`config.mk`:
```
export PLATFORM = ihp-sg13g2
export DESIGN_NAME = cpu_controller
export DESIGN_NICKNAME = d
export VERILOG_FILES = /design/src/rtl/cpu_controller_pkg.sv /design/src/rtl/instr_dec.sv /design/src/rtl/cpu_controller.sv
export SDC_FILE = /design/constraint.sdc
export NUM_CORES = 1
export LEC_CHECK = 0
export ABC_AREA = 1
export BUFFER_PORTS_ARGS = -buffer_cell sg13g2_buf_2
export CORE_MARGIN = 24
export CORE_UTILIZATION = 45
export CTS_CLUSTER_DIAMETER = 200
export DETAILED_ROUTE_END_ITERATION = 6
export GPL_TIMING_DRIVEN = 0
export PLACE_DENSITY = 0.79
export SYNTH_ARGS = -nofsm -noshare
export SYNTH_HDL_FRONTEND = slang
export SYNTH_SLANG_ARGS = --single-unit
export TNS_END_PERCENT = 100
```
`constraint.sdc`:
```
create_clock -name clk -period 2.3 [get_ports clk]
set_input_delay 0.115 -clock clk [delete_from_list [all_inputs] [get_ports clk]]
set_output_delay 0.115 -clock clk [all_outputs]
set_load 0.01 [all_outputs]
```
`src/rtl/cpu_controller_pkg.sv`:
```
// cpu_controller_pkg: shared types and constants for the instruction-sequencing
// controller: FSM state encoding, instruction field layout, opcode/op codes
// and write-data (vsel) select codes.
package cpu_controller_pkg;

  localparam int unsigned INSTR_W = 16;
  localparam int unsigned REG_W   = 3;

  typedef enum logic [2:0] {
    S_WAIT      = 3'd0,
    S_DECODE    = 3'd1,
    S_WRITE_IMM = 3'd2,
    S_GET_A     = 3'd3,
    S_GET_B     = 3'd4,
    S_ALU       = 3'd5,
    S_WRITE_REG = 3'd6
  } state_e;

  // Instruction word layout, MSB first.
  typedef struct packed {
    logic [2:0]       opcode;
    logic [1:0]       op;
    logic [REG_W-1:0] rn;
    logic [REG_W-1:0] rd;
    logic [1:0]       sh;
    logic [REG_W-1:0] rm;
  } instr_t;

  localparam logic [2:0] OPC_MOV = 3'b110;
  localparam logic [2:0] OPC_ALU = 3'b101;

  localparam logic [1:0] OP_MOV_REG = 2'b00;
  localparam logic [1:0] OP_MOV_IMM = 2'b10;
  localparam logic [1:0] OP_ADD     = 2'b00;
  localparam logic [1:0] OP_CMP     = 2'b01;
  localparam logic [1:0] OP_AND     = 2'b10;
  localparam logic [1:0] OP_MVN     = 2'b11;

  localparam logic [1:0] VSEL_C     = 2'd0;
  localparam logic [1:0] VSEL_PC    = 2'd1;
  localparam logic [1:0] VSEL_IMM8  = 2'd2;
  localparam logic [1:0] VSEL_MDATA = 2'd3;

endpackage

```
`src/rtl/instr_dec.sv`:
```
// instr_dec: splits the instruction register into its fields and produces
// the sign-extended 8-bit and 5-bit immediates.
//   ir_i      : instruction register contents
//   fields_o  : opcode/op/Rn/Rd/sh/Rm
//   sximm8_o  : sign-extended IR[7:0]
//   sximm5_o  : sign-extended IR[4:0]
module instr_dec
  import cpu_controller_pkg::*;
(
  input  logic [INSTR_W-1:0] ir_i,
  output instr_t             fields_o,
  output logic [INSTR_W-1:0] sximm8_o,
  output logic [INSTR_W-1:0] sximm5_o
);

  assign fields_o = instr_t'(ir_i);
  assign sximm8_o = {{(INSTR_W-8){ir_i[7]}}, ir_i[7:0]};
  assign sximm5_o = {{(INSTR_W-5){ir_i[4]}}, ir_i[4:0]};

endmodule

```
`src/rtl/cpu_controller.sv`:
```
// cpu_controller: holds the instruction register and sequences the datapath
// through WAIT/DECODE/WRITE_IMM/GET_A/GET_B/ALU/WRITE_REG.
//   clk, reset        : clock, synchronous active-high reset
//   s, load, in       : start pulse, IR load enable, instruction word
//   w                 : idle flag (1 only in WAIT)
//   readnum, writenum : register-file selects
//   vsel              : write-data select
//   loada/b/c, loads  : datapath register strobes
//   asel, bsel, write : operand selects and register-file write enable
//   shift, ALUop      : shifter and ALU controls
//   sximm8, sximm5    : sign-extended immediates from the IR
// Outputs are a Moore decode of the state register and IR.
module cpu_controller
  import cpu_controller_pkg::*;
(
  input  logic               clk,
  input  logic               reset,
  input  logic               s,
  input  logic               load,
  input  logic [INSTR_W-1:0] in,
  output logic               w,
  output logic [REG_W-1:0]   readnum,
  output logic [REG_W-1:0]   writenum,
  output logic [1:0]         vsel,
  output logic               loada,
  output logic               loadb,
  output logic               loadc,
  output logic               loads,
  output logic               asel,
  output logic               bsel,
  output logic               write,
  output logic [1:0]         shift,
  output logic [1:0]         ALUop,
  output logic [INSTR_W-1:0] sximm8,
  output logic [INSTR_W-1:0] sximm5
);

  state_e             state_q, state_d;
  logic [INSTR_W-1:0] ir_q;
  instr_t             f;
  logic               is_mov_imm, is_mov_reg, is_mvn, is_cmp, is_alu3;

  instr_dec u_instr_dec (
    .ir_i     (ir_q),
    .fields_o (f),
    .sximm8_o (sximm8),
    .sximm5_o (sximm5)
  );

  assign is_mov_imm = (f.opcode == OPC_MOV) && (f.op == OP_MOV_IMM);
  assign is_mov_reg = (f.opcode == OPC_MOV) && (f.op == OP_MOV_REG);
  assign is_mvn     = (f.opcode == OPC_ALU) && (f.op == OP_MVN);
  assign is_cmp     = (f.opcode == OPC_ALU) && (f.op == OP_CMP);
  assign is_alu3    = (f.opcode == OPC_ALU) &&
                      ((f.op == OP_ADD) || (f.op == OP_CMP) || (f.op == OP_AND));

  // State and IR; IR only accepts a new word while idle.
  always_ff @(posedge clk) begin
    if (reset) begin
      state_q <= S_WAIT;
      ir_q    <= '0;
    end else begin
      state_q <= state_d;
      if (load && (state_q == S_WAIT)) ir_q <= in;
    end
  end

  // Next state and Moore outputs.
  always_comb begin
    state_d  = state_q;
    w        = 1'b0;
    readnum  = '0;
    writenum = '0;
    vsel     = VSEL_C;
    loada    = 1'b0;
    loadb    = 1'b0;
    loadc    = 1'b0;
    loads    = 1'b0;
    asel     = 1'b0;
    bsel     = 1'b0;
    write    = 1'b0;
    shift    = 2'b00;
    ALUop    = 2'b00;

    case (state_q)
      S_WAIT: begin
        w = 1'b1;
        if (s) state_d = S_DECODE;
      end
      S_DECODE: begin
        // Unrecognised encodings fall back to WAIT without touching the datapath.
        if (is_mov_imm)                state_d = S_WRITE_IMM;
        else if (is_mov_reg || is_mvn) state_d = S_GET_B;
        else if (is_alu3)              state_d = S_GET_A;
        else                           state_d = S_WAIT;
      end
      S_WRITE_IMM: begin
        vsel     = VSEL_IMM8;
        writenum = f.rn;
        write    = 1'b1;
        state_d  = S_WAIT;
      end
      S_GET_A: begin
        readnum = f.rn;
        loada   = 1'b1;
        state_d = S_GET_B;
      end
      S_GET_B: begin
        readnum = f.rm;
        loadb   = 1'b1;
        state_d = S_ALU;
      end
      S_ALU: begin
        shift = f.sh;
        ALUop = is_mov_reg ? 2'b00 : f.op;
        // Single-operand ops ignore A by selecting the zero operand.
        asel  = is_mov_reg || is_mvn;
        if (is_cmp) begin
          loads   = 1'b1;
          state_d = S_WAIT;
        end else begin
          loadc   = 1'b1;
          state_d = S_WRITE_REG;
        end
      end
      S_WRITE_REG: begin
        vsel     = VSEL_C;
        writenum = f.rd;
        write    = 1'b1;
        state_d  = S_WAIT;
      end
      default: state_d = S_WAIT;
    endcase

    // Reset must block datapath side effects even mid-instruction.
    if (reset) begin
      write = 1'b0;
      loada = 1'b0;
      loadb = 1'b0;
      loadc = 1'b0;
      loads = 1'b0;
    end
  end

endmodule

```
; Word-level counts from Yosys, hierarchy flattened
; Index checks and enable logic that the tools add are counted.
[op_classes]
addsub = 0
n_mul = 0
div = 0
order_cmp = 0
eq_ne = 12
n_shift = 0
n_mux = 26
bitwise_logic = 0
reduce_logical = 12
[op_table]
columns = op, n
row1 = $eq A3 B3 Y1 const B, 5
row2 = $pmux W3 S5, 1
row3 = $mux W1, 14
row4 = $mux W3, 4
row5 = $pmux W3 S2, 2
row6 = $mux W2, 5
row7 = $eq A3 B2 Y1 const B, 2
row8 = $logic_and A1 B1 Y1, 6
row9 = $eq A2 B2 Y1 const B, 2
row10 = $eq A3 B1 Y1 const B, 1
row11 = $logic_not A3 Y1, 1
row12 = $logic_or A1 B1 Y1, 3
row13 = $eq A2 B1 Y1 const B, 1
row14 = $logic_not A2 Y1, 1
row15 = $ne A2 B2 Y1 const B, 1
row16 = $reduce_or A2 Y1, 1
[totals]
register_bits = 19
latchBits = 0
mem_bits_rw = 0
mem_bits_ro = 0
inputBits = 20
out_inout_bits = 52
wordCells = 52
mem_count = 0

; Logic depth before layout (Yosys ltp)
; Gate-level depths: netlist of run 1.
[logic_depth]
ltp_word = 8
depth_mapped = 7
ltp_nobuf = 7

; Modules after synthesis
; From an unflattened synthesis of run 1, not the netlist that was laid out.
[unflattened]
cells_unflattened = 198
hier_area_um2 = 2309.7
[modules_own_cells]
columns = mod, instances, cells_per_inst, area_per_inst_um2, seq_area_each_um2
row1 = cpu_controller, 1, 150, 1961.4, 930.8
row2 = instr_dec, 1, 48, 348.4, 0.0

; Worst setup path after synthesis of run 1
; No wires, ideal clock.
[synth_timing]
kind = reg2reg
startpoint = register state_q[0]
endpoint = register ir_q[4]
setup_time_ps = 123
t_arrival_ps = 662
required_time_ps = 2177
setup_slack_ps = 1515
path_stages_with_launch = 7
n_path_buf = 2
period_less_slack_ps = 785
path_cell_list = dfrbpq_1 -> nor2_2 -> nand3_1 -> buf_4 -> buf_8 -> o21ai_1 -> a21oi_1
[synth_between]
elab_chain_cells = 2
[synth_lines]
columns = element, line_no
row1 = start: declaration, cpu_controller.sv:38  ; state_e state_q, state_d;
row2 = start signal: assignment, cpu_controller.sv:63  ; state_q <= state_d;
row3 = $logic_not A3 Y1, cpu_controller.sv:64  ; if (load && (state_q == S_WAIT)) ir_q <= in;
row4 = $logic_and A1 B1 Y1, cpu_controller.sv:64
row5 = end signal: assignment, cpu_controller.sv:64
row6 = end: declaration, cpu_controller.sv:39  ; logic [INSTR_W-1:0] ir_q;
; Every way passes these cells.
; A chain may end at the register's enable or synchronous reset.

; Final worst setup path of run 1
[layout_timing]
startpoint = register state_q[2]
endpoint = output port loads
[layout_between]
elab_chain_cells = 3
[layout_lines]
columns = element, line_no
row1 = $eq A3 B3 Y1, cpu_controller.sv:85  ; case (state_q)
row2 = $mux W1, cpu_controller.sv:85
row3 = $mux W1, cpu_controller.sv:136  ; if (reset) begin
row4 = end: declaration, cpu_controller.sv:28  ; output logic loads,
; Every way passes these cells.

==> results.ini, run 1 <==
[logic_synthesis]
yosysMostFrequentCell = buf_1
synthTopCellsByCount = 34 x buf_1, 23 x inv_1, 23 x o21ai_1
synth_area_per_cell_um2 = 12.6
synth-main-ff-cell = dfrbpq_1
ys_types = 20
ys_ff_latch = 19
yosys.area.top_type = dfrbpq_1
syn_area_um2 = 2160
yosysWarnings = 1
yosys-top-cells-area = dfrbpq_1 43%, buf_1 11%, o21ai_1 9.7%
ys_seq_area_share_pct = 43.1
syn_inst = 171
synth.top_cell.area_share_pct = 43.1

[clock_network]
clock_tree.buffer_depth = 2
postCtsSetupBuffers = 0
htree_num_levels = 2
cts_hold_buf = 0
clk_pin_slew_worst_paths_ns = 0.05
root_buffer = buf_2
cts_sinks = 19
numCtsBuffers = 5
cts_tree = built
cts.repair.resized = 0
clkLatencyLatePin_ns = 0.20

[place]
place_congestion = 0.533
port_buffers = 69
hpwlAfterDp_um = 5000
dp.cells = 266

[drt]
finalWirelength_um = 5850
drcViolationCount = 0
dr.first_iter.drc_count = 62
via_per_inst = 4.50
ant_nets = 0
wl_metal4_um = 60
dr.pass1.iters = 4
wl_per_cell_um = 21.5
wl_metal3_um = 2550
drt-metal2-wl_um = 3230
vias = 1225

[critical_path]
cp_data_required_time_ns = 2.18
worstRegToRegCells = 7
crit_fanout = 6
worst_setup_path_start_kind = flop
end_kind = output pin
r2r_setup_slack_ns = 1.17
r2r-start = state_q[2]$_SDFFE_PP0P_
reg2reg_to = ir_q[7]$_SDFFE_PP0P_
crit_type = reg2out
startpoint = state_q[2]$_SDFFE_PP0P_
crit_path_end = loads
critical_path_arrival_ns = 1.02

[grt]
grt_first_pass_wirelength_um = 8760
grtUsageTotal_pct = 5.96
grt_pass1_vias = 1252
antenna_found_initial = 0
overflow = 0
grt_max_degree = 9

[timing]
max_freq_ghz = 0.878
skew_ns = 0.00768
holdWs_ns = 0.0942
slew-limit-headroom_pct = 91.2
final_max_slew_viol_count = 0
worst_pin_slew_ns = 0.221
min_period_over_period_pct = 49.5
fin_crit_ns = 1.14
drv_fanout = 0
tns_ns = 0
setup_viol_count_final = 0
rsz0062_at_grt = no
finalHoldViolCount = 0

[cells_and_area]
regArea_um2 = 931
antennaDiodeCount = 0
finalNetCount = 293
finish.utilization_pct = 68.1
multi_input_comb_area_um2 = 748
layoutNonFillerInstCount = 272
drive_gt1_share_pct = 30.5
synthToLayoutAreaGrowth_pct = 40.1
fill_cells = 240

[pwr]
finalPower_w = 0.000762
power_density_nw_per_um2 = 252
ir_worst_vdd_uv = 3460
p_leak_nw = 104

[floorplan]
tapCellCount = 0
die-width_um = 117
die_area_um2 = 13800
coreArea_um2 = 4440
start_util_pct = 48.7
core.rowCount = 17
die_y_um = 117
ioPinCount = 72

[run_status]
outcome = finished clean

[hold_path]
whs_path_depth = 2
hp-class = in2reg
min_from = reset

[job]
maxCapViolations = 0

-- area by class of cell --
cell class / instances / share of cell area (%)
sequential: 19 / 30.8
clock buffer: 5 / 1.50
timing repair buffer: 76 / 22.4
clock inverter: 1 / 0.180
tie: 21 / 5.04
inverter: 24 / 4.50
buffer: 39 / 11.0
multi-input combinational: 87 / 24.7
-- cell families (layout without fill, tap and decap cells) --
group / count (synthesis) / count (layout) / synth area share (%)
buffers and inverters: 63 / 145 / 21.7
AOI/OAI and AO/OA: 43 / 43 / 18.1
and+or+nand+nor: 44 / 44 / 16.5
DFF: 19 / 19 / 43.1
other: 2 / 21 / 0.672
-- worst min path at each step --
stage / end / slack (ns)
final: state_q[2]$_SDFFE_PP0P_ / 0.09
after global routing: state_q[2]$_SDFFE_PP0P_ / 0.08
after CTS: state_q[2]$_SDFFE_PP0P_ / 0.09
after detailed placement: ir_q[15]$_SDFFE_PP0P_ / 0.29
after global placement: ir_q[9]$_SDFFE_PP0P_ / 0.29
after floorplan: state_q[2]$_SDFFE_PP0P_ / 0.17
-- metal layers --
layer | part of all wire (%) | track usage [%] | up-vias
Metal5 | 0 | 0 | -
Metal1 | - | - | 704
Metal3 | 44 | 9.21 | 18
Metal4 | 1.0 | 0 | 0
Metal2 | 55 | 15.3 | 503
-- sequential cells by signal (all words and copies together) (netlist names) --
register and flops:
state_q 3, ir_q 16
-- placed cells by master, fill, tap and decap left out, drive strengths merged --
cell	instances
nand2b	1
nor2b	2
dfrbpq	19
a21oi	20
tielo	2
buf	120
nand3	5
nor2	14
nand2	17
o21ai	23
tiehi	19
inv	25
nor3	5
-- power by group --
| part | internal, W | switching (W) | total (W) |
|---|---|---|---|
| logic | 0.0000730 | 0.0000815 | 0.000155 |
| clock network | 0.0000446 | 0.0000744 | 0.000119 |
| registers | 0.000477 | 0.0000119 | 0.000489 |
-- worst max-delay path: stages, from the launching register on --
cell and delay (ns):
dfrbpq_1 0.25, inv_1 0.10, nor3_2 0.11, inv_1 0.14, nor3_1 0.12, buf_2 0.11
-- stage by stage --
step | area, um^2 | worst slack (ns)
after floorplan | 2300 | 1.52
after global placement | 2920 | 1.38
after detailed placement | 2980 | 1.19
after CTS | 3030 | 1.14
after global routing | 3030 | 0.999
final | 3030 | 1.16
(Power assumes the default switching activity.)
==> run 2, diff against run 1 <==
CORE_UTILIZATION = 42   (was 45)
PLACE_DENSITY = 0.77   (was 0.79)
clock period = 1 ns   (was 2.3 ns; I/O delays follow)
==> run 2 against run 1 <==
Highest routed layer unchanged; design area up 8.0%; combinational power rose to 2.5 times the previous value; largest power group unchanged; die area up 4.2%; wire length increased by 2.7%; count of clock-buffer cells in the layout is the same.
==> results.ini, run 2 (synthesized netlist as in run 1, its figures left out) <==
[cells_and_area]
synthToLayoutAreaGrowth_pct = 51.2
largest-register = ir_q
finalNetCount = 306
finish.utilization_pct = 67.2
largestRegisters = ir_q (16), state_q (3)
mostFrequentLayoutCells = 71 x buf_2, 50 x buf_1, 23 x o21ai_1
antennaDiodeCount = 0
drive_gt1_share_pct = 34.4
final_common_cell = buf_2
fin_area_um2 = 3270
largest_register_ffs = 16

[job]
maxCapViolations = 0

[floorplan]
core.rowCount = 18
die_y_um = 120
die_area_um2 = 14300
die-width_um = 120
start_util_pct = 44.4
ioPinCount = 72
tapCellCount = 0
coreArea_um2 = 4870

[pwr]
p_sw_w = 0.000398
combPwrFrac_pct = 20.8
p_leak_nw = 119
p_int_w = 0.00149
swShare_pct = 21.1
seq_power_share_pct = 59.9
power_density_nw_per_um2 = 578
ir_worst_vdd_uv = 3580
p_clk_share_pct = 19.3

[drt]
wl_per_cell_um = 21.1
dr.pass1.iters = 4
vias = 1298
drcViolationCount = 0
finalWirelength_um = 6000
ant_nets = 0
dr.first_iter.drc_count = 69
via_per_inst = 4.55

[grt]
grt_max_degree = 9
overflow = 0
grt_pass1_vias = 1282
antenna_found_initial = 0
grtUsageTotal_pct = 5.69
grt_first_pass_wirelength_um = 8670

[critical_path]
critPathTopFamily = buffers and inverters
crit_chain = buf_2 > inv_2 > nor3_2 > nand2_1 > o21ai_1 > buf_2
crit_type = reg2out
r2r_setup_slack_ns = 0.07
cp_common_cell = buf_2
critical_path_arrival_ns = 0.93
end_kind = output pin
critPathBufInv = 3
worst_setup_path_start_kind = flop
cp_data_required_time_ns = 0.95
slowest_stage = dfrbpq_2
cp_slowest_stage_delay_ns = 0.21
crit_fanout = 5

[place]
hpwlAfterDp_um = 4890
dpl_cell_area_um2 = 2980
port_buffers = 69
post-place-ws_ns = -0.0854
place_congestion = 0.582

[clock_network]
clkLatencyLatePin_ns = 0.19
cts_sinks = 19
root_buffer = buf_4
cts_hold_buf = 0
clk_pin_slew_worst_paths_ns = 0.04
htree_num_levels = 2
cts_tree = built
numCtsBuffers = 5
clock_tree.buffer_depth = 2

[timing]
rsz0062_at_grt = yes
setup_ws_ns = 0.0191
finalHoldViolCount = 0
final_max_slew_viol_count = 0
fin_crit_ns = 0.981
worst_pin_slew_ns = 0.196
drv_fanout = 0
setup_viol_count_final = 0
tns_ns = 0
min_period_over_period_pct = 98.1
skew_ns = 0.00229
holdWs_ns = 0.0537
slew-limit-headroom_pct = 92.2
max_freq_ghz = 1.02

[run_status]
outcome = finished clean

[hold_path]
hp-class = in2reg

[run 2: metal layers]
layer,wire [um],global-route usage [%],part of all wire (%)
Metal2,2950,13.0,49
Metal3,2990,10.1,50
Metal4,63,0,1.0
Metal5,0,0,0
[run 2: final timing paths]
path,startpoint,endpoint,depth (start not counted)
max,state_q[1]$_SDFFE_PP0P_,writenum[1],6
min,reset,state_q[2]$_SDFFE_PP0P_,2
max reg2reg,state_q[0]$_SDFFE_PP0P_,ir_q[15]$_SDFFE_PP0P_,7
min reg2reg,ir_q[5]$_SDFFE_PP0P_,ir_q[5]$_SDFFE_PP0P_,2
[run 2: repair_timing]
action / CTS / global route
pin swaps: 0 / 7
gates cloned: 0 / 0
setup endpoints to repair: 25 / 26
hold endpoints to repair: 0 / 0
gates resized for setup: 8 / 14
setup buffers: 1 / 12
[run 2: area by class of cell]
class | instances | area (um^2)
clock buffers | 5 | 72.6
clock inverters | 1 | 5.44
multi-input cells | 87 | 769
flip-flops and latches | 19 | 936
tie cells | 21 | 152
plain buffers | 39 | 332
fillers | 269 | 1600
inverters | 24 | 143
repair buffers | 89 | 856
[run 2: stage by stage]
stage / total power, W / std cells
global placement: 0.00148 / 259
CTS: 0.00186 / 273
detailed placement: 0.00150 / 266
floorplan: 0.00133 / 190
global route: 0.00198 / 285
finish: 0.00189 / 285
[run 2: power by group through the flow]
| stage | Combinational (W) | Clock (W) | Sequential [W] |
|---|---|---|---|
| 2_1_floorplan | 0.000188 | 0 | 0.00114 |
| 3_3_place_gp | 0.000330 | 0 | 0.00115 |
| 3_5_place_dp | 0.000353 | 0 | 0.00114 |
| 4_1_cts | 0.000358 | 0.000372 | 0.00113 |
| 5_1_grt | 0.000436 | 0.000403 | 0.00114 |
| 6_report | 0.000393 | 0.000364 | 0.00113 |
